===== src/rtl/lr_pkg.sv =====
// Shared definitions for the logistic-regression datapath: pixel width,
// window geometry, default image size and the window flattening helper.
package lr_pkg;

    localparam int PIX_W         = 7;
    localparam int WIN           = 9;
    localparam int WIN_N         = WIN * WIN;
    localparam int IMG_W_DEFAULT = 28;
    localparam int IMG_H_DEFAULT = 28;

    typedef logic [PIX_W-1:0] pix_t;

    // Flat element index of window row r, column c (row-major, r=0 on top).
    function automatic int win_idx(input int r, input int c);
        return r * WIN + c;
    endfunction

endpackage


===== src/rtl/linebuffer_rowmem.sv =====
// Column-shift memory holding the previous WIN-1 image rows.
// One column is read and then shifted up by one row per accepted pixel.
// The storage is deliberately left without reset.
module linebuffer_rowmem
    import lr_pkg::*;
#(
    parameter int IMG_W = IMG_W_DEFAULT,
    parameter int COL_W = $clog2(IMG_W)
) (
    input  logic                    clk,
    input  logic                    wr_en,
    input  logic [COL_W-1:0]        col,
    input  pix_t                    pix,
    output pix_t [WIN-2:0]          col_o
);

    pix_t mem [0:WIN-2][0:IMG_W-1];

    // Present the stored column at the current position, oldest row at index 0.
    always_comb begin
        for (int i = 0; i < WIN - 1; i++) begin
            col_o[i] = mem[i][col];
        end
    end

    // Shift the addressed column up one row and store the new pixel at the bottom.
    always_ff @(posedge clk) begin
        if (wr_en) begin
            for (int i = 0; i < WIN - 2; i++) begin
                mem[i][col] <= mem[i+1][col];
            end
            mem[WIN-2][col] <= pix;
        end
    end

endmodule


===== src/rtl/linebuffer_window9.sv =====
// Streaming 9x9 window generator: raster-order pixels in, one flattened
// window out for each position where a full 9x9 neighbourhood exists.
module linebuffer_window9
    import lr_pkg::*;
#(
    parameter int IMG_W = IMG_W_DEFAULT,
    parameter int IMG_H = IMG_H_DEFAULT,
    localparam int ROW_W = $clog2(IMG_H),
    localparam int COL_W = $clog2(IMG_W)
) (
    input  logic                     clk,
    input  logic                     rst_n,
    input  logic [PIX_W-1:0]         pix_i,
    input  logic                     pix_sof_i,
    input  logic                     in_valid_i,
    output logic                     in_ready_o,
    output logic [WIN_N*PIX_W-1:0]   win_o,
    output logic                     out_valid_o,
    input  logic                     out_ready_i,
    output logic [ROW_W-1:0]         out_row_o,
    output logic [COL_W-1:0]         out_col_o,
    output logic                     frame_done_o
);

    logic [ROW_W-1:0] row;
    logic [COL_W-1:0] col;
    logic [ROW_W-1:0] cur_row;
    logic [COL_W-1:0] cur_col;
    logic             accept;
    logic             last_col;
    logic             last_row;
    logic             complete;
    pix_t [WIN-2:0]   lb_col;
    pix_t             col_vec [0:WIN-1];
    pix_t             win [0:WIN-1][0:WIN-1];

    // A held window blocks new pixels unless it is being taken this cycle.
    assign in_ready_o = !out_valid_o || out_ready_i;
    assign accept     = in_valid_i && in_ready_o;

    // Start-of-frame forces the accepted pixel to position (0,0).
    assign cur_row  = pix_sof_i ? '0 : row;
    assign cur_col  = pix_sof_i ? '0 : col;
    assign last_col = (cur_col == COL_W'(IMG_W - 1));
    assign last_row = (cur_row == ROW_W'(IMG_H - 1));
    assign complete = (cur_row >= ROW_W'(WIN - 1)) && (cur_col >= COL_W'(WIN - 1));

    linebuffer_rowmem #(
        .IMG_W (IMG_W),
        .COL_W (COL_W)
    ) u_rowmem (
        .clk   (clk),
        .wr_en (accept),
        .col   (cur_col),
        .pix   (pix_i),
        .col_o (lb_col)
    );

    // Column entering the window: eight buffered rows on top, the new pixel last.
    always_comb begin
        for (int i = 0; i < WIN - 1; i++) begin
            col_vec[i] = lb_col[i];
        end
        col_vec[WIN-1] = pix_i;
    end

    // Advance the raster position of the next pixel to accept.
    always_ff @(posedge clk or negedge rst_n) begin
        if (!rst_n) begin
            row <= '0;
            col <= '0;
        end else if (accept) begin
            if (last_col) begin
                col <= '0;
                row <= last_row ? '0 : cur_row + ROW_W'(1);
            end else begin
                col <= cur_col + COL_W'(1);
                row <= cur_row;
            end
        end
    end

    // Shift the window left by one column and load the new right-hand column.
    always_ff @(posedge clk or negedge rst_n) begin
        if (!rst_n) begin
            for (int r = 0; r < WIN; r++) begin
                for (int c = 0; c < WIN; c++) begin
                    win[r][c] <= '0;
                end
            end
        end else if (accept) begin
            for (int r = 0; r < WIN; r++) begin
                for (int c = 0; c < WIN - 1; c++) begin
                    win[r][c] <= win[r][c+1];
                end
                win[r][WIN-1] <= col_vec[r];
            end
        end
    end

    // Output handshake, window coordinates and end-of-frame pulse.
    always_ff @(posedge clk or negedge rst_n) begin
        if (!rst_n) begin
            out_valid_o  <= 1'b0;
            out_row_o    <= '0;
            out_col_o    <= '0;
            frame_done_o <= 1'b0;
        end else begin
            frame_done_o <= accept && last_row && last_col;
            if (accept) begin
                out_valid_o <= complete;
                if (complete) begin
                    out_row_o <= cur_row - ROW_W'(WIN - 1);
                    out_col_o <= cur_col - COL_W'(WIN - 1);
                end
            end else if (out_ready_i) begin
                out_valid_o <= 1'b0;
            end
        end
    end

    // Flatten the window array into the inner-product input ordering.
    always_comb begin
        win_o = '0;
        for (int r = 0; r < WIN; r++) begin
            for (int c = 0; c < WIN; c++) begin
                win_o[win_idx(r, c)*PIX_W +: PIX_W] = win[r][c];
            end
        end
    end

endmodule


===== config.mk =====
export PLATFORM = ihp-sg13g2
export DESIGN_NAME = linebuffer_window9
export DESIGN_NICKNAME = d
export VERILOG_FILES = /design/src/rtl/lr_pkg.sv /design/src/rtl/linebuffer_rowmem.sv /design/src/rtl/linebuffer_window9.sv
export SDC_FILE = /design/constraint.sdc
export NUM_CORES = 2
export LEC_CHECK = 0
export ABC_AREA = 1
export BUFFER_PORTS_ARGS = -buffer_cell sg13g2_buf_4
export CORE_MARGIN = 30
export CORE_UTILIZATION = 65
export DETAILED_ROUTE_END_ITERATION = 10
export GPL_TIMING_DRIVEN = 1
export HOLD_SLACK_MARGIN = 0.12
export PLACE_DENSITY = 0.91
export SYNTH_ARGS = -nofsm -noshare
export SYNTH_HDL_FRONTEND = slang
export SYNTH_SLANG_ARGS = --single-unit

===== constraint.sdc =====
create_clock -name clk -period 3.3 [get_ports clk]
set_clock_uncertainty 0.1 [all_clocks]
set_input_delay 0.33 -clock clk [delete_from_list [all_inputs] [get_ports clk]]
set_output_delay 0.33 -clock clk [all_outputs]
set_load 0.02 [all_outputs]

==> flow_summary.ini <==
[run_status]
status = finished, violations left
violations = max-fanout violations

[critical_path]
startpoint = pix_sof_i
cp.required_ps = 3530
rrSetupSlack_ps = 270
path_class = in2reg
critPathArrivalTime_ps = 3440
crit_fanout = 8
start_kind = input port
crit_path_end_kind = flop
r2r_start = col[4]$_DFFE_PN0P_

[grt]
grt_overflow = 0
grt_max_degree = 17
grt_pass1_wl_um = 788000
antenna_found_initial = 1
grt_pass1_vias = 88300
grt_use_total_pct = 19.9

[pwr]
p_int_mw = 64.2
cellPowerDensity_mw_per_mm2 = 387
seqPwrFrac_pct = 52.9
p_switching_mw = 19.8
switching_share_pct = 23.5
peakVddDrop_uv = 8600
p_comb_share_pct = 15.9
leakage_nw = 5940
p_clk_share_pct = 31.1

[logic_synthesis]
yosys-top-cells-area = dfrbpq_1, nand2_1, mux2_1
yosysUniqueCellTypes = 30
yosys_register_bits = 2157
synthCells = 10000
yosysSeqAreaShare_pct = 57.9
ys_warn_count = 1
synthesis.area_mm2 = 0.183
synthFlopType = dfrbpq_1
syn_avg_cell_area_um2 = 18.2
synth.largest_area_cell = dfrbpq_1
yosysTopAreaCellShare_pct = 57.9

[final_layout]
design_area_mm2 = 0.217
final_cell_mix = nand2_1, dfrbpq_1, tiehi
drive_gt1_share_pct = 14.3
fin_cells = 13100
num-fill-cells = 9090
antenna_cells = 0
post-route-util_pct = 77.5
layout.nets = 13100
syn2layout_area_growth_pct = 18.9
final_common_cell = nand2_1

[cts]
cts-root-buf = buf_16
path_clk_slew_ps = 20
cts_made_buffers = 351
cts.sinks = 2157
clockBufferDepth = 4
clock_latency_ps = 470
post_cts_resized = 0
cts_max_level = 6
cts_tree = done

[drt]
drt_iter0_drc = 11400
wl_per_cell_um = 42.6
via_per_inst = 7.15
drt-total-wl_um = 559000
drt-pass1-iter-count = 6
ant_nets = 0
drcViolationCount = 0
vias = 93800

[sta]
drv_fanout = 1
setup-tns-final_ps = 0
worst_slew_pin_slew_ps = 550
setup_slack_ps = 88.8
hold_violations = 0
min_period_ps = 3210
rsz0062_at_grt = no
post-route-period-util_pct = 97.3
setup_viol_count_final = 0
max_freq_ghz = 0.311
slew_violations = 0
relSlewSlack_pct = 78.1

[placed_design]
placed_area_mm2 = 0.199
dp.cells = 12700
routabilityCongestion = 0.628
dp_slack_ps = 68.2
post-dp-hpwl_um = 369000
io_buffer_count = 591

[floorplan]
rows = 140
fp.dieW_um = 590
fp.dieH_um = 590
n_tap_cell = 0
dieArea_mm2 = 0.348
pin_count = 592
core_area_mm2 = 0.280
initial_utilization_pct = 65.2

[flow_run]
maxCapViolations = 0

[worst_hold_path]
hp-start = u_rowmem.mem[0][27]$_DFFE_PP_
hp-class = reg2reg
## registers in the layout, indices dropped and copies added, names as in the netlist
| signal | flops |
|---|---|
| u_rowmem.mem | 1568 |
| col | 5 |
| row | 5 |
| frame_done_o | 1 |
| out_valid_o | 1 |
| out_col_o | 5 |
| win_o | 567 |
| out_row_o | 5 |
## metrics by stage
| step | power, mW | hold WS, ps |
|---|---|---|
| 6_report | 83.9 | 194 |
| 5_1_grt | 85.3 | 198 |
| 4_1_cts | 83.0 | 124 |
| 3_5_place_dp | 56.8 | 184 |
| 3_3_place_gp | 56.0 | 181 |
| 2_1_floorplan | 51.5 | 168 |
## power groups by stage
stage                     Sequential, mW  Clock, mW  Combinational [mW]
final                               44.4       26.1                13.4
after global placement              44.0          0                12.0
after floorplan                     44.9          0                6.65
after global routing                44.6       26.7                13.9
after CTS                           44.3       25.8                13.0
after detailed placement            44.3          0                12.4
## cell families after synthesis
family / Yosys count / share of synthesized area (%)
and+or+nand+nor: 5270 / 22.5
DFF: 2157 / 57.9
AOI/OAI and AO/OA: 1224 / 6.85
buffers and inverters: 891 / 7.85
muxes: 493 / 4.90
xor gates and xnor gates: 1 / 0.00795
other: 1 / 0.00398
## per-layer routing
layer / part of all wire [%] / global-route usage, % / wire (µm) / vias up
Metal1: - / - / - / 38900
Metal2: 41 / 46.4 / 232000 / 44000
Metal3: 40 / 29.0 / 226000 / 10200
Metal4: 17 / 5.95 / 92700 / 682
Metal5: 1.5 / 0.475 / 8140 / -
## layout make-up
cell class / instances / area, µm² / area share, %
clock buffer: 394 / 17900 / 8.22
inverter: 73 / 559 / 0.257
multi-input combinational: 6988 / 62600 / 28.8
sequential: 2157 / 106000 / 48.7
tie: 1568 / 11400 / 5.24
timing repair buffer: 1943 / 19100 / 8.79
## path summary, 6_finish.rpt
check                                            endpoint  cells past startpoint
max                        u_rowmem.mem[1][530]$_DFFE_PP_                     19
min                         u_rowmem.mem[0][27]$_DFFE_PP_                      2
max reg2reg                 u_rowmem.mem[0][75]$_DFFE_PP_                     12
min reg2reg                 u_rowmem.mem[0][27]$_DFFE_PP_                      2
max in group asynchronous           win_o[33]$_DFFE_PN0P_                      7
min in group asynchronous          win_o[456]$_DFFE_PN0P_                      3
## synthesized netlist by cell type (2+ instances only)
master and instances:
dfrbpq_1 2157, nor2_2 78, buf_16 69, mux2_1 493
inv_2 39, nand2_1 4293, inv_1 23, nand3_1 7
nor2_1 253, o21ai_1 33, nor3_1 3, and2_1 14
inv_4 9, nor4_1 2, a21o_1 2, buf_4 259
buf_2 242, buf_1 71, nor2b_1 4, a21oi_1 407
buf_8 177, nand2_2 564, a22oi_1 782, nor3_2 50
## worst max-delay path, stage by stage
cell,delay (ps)
dlygate4sd3_1,370
buf_4,110
buf_1,230
inv_16,60
nand2_2,100
nor2_2,380
buf_8,200
buf_8,110
buf_2,150
buf_1,180
a22oi_1,160
nand2_1,110
nand2_1,90
nand2_1,70
nor2_1,50
nand2_2,120
buf_1,390
nand2_1,130
nand2_1,70
## what timing repair did
item | CTS | global route
endpoints found under the hold margin | 82 | 0
setup endpoints to repair | 0 | 1
setup buffers | 0 | 3
hold buffers | 10 | 0
(Power assumes the default switching activity.)
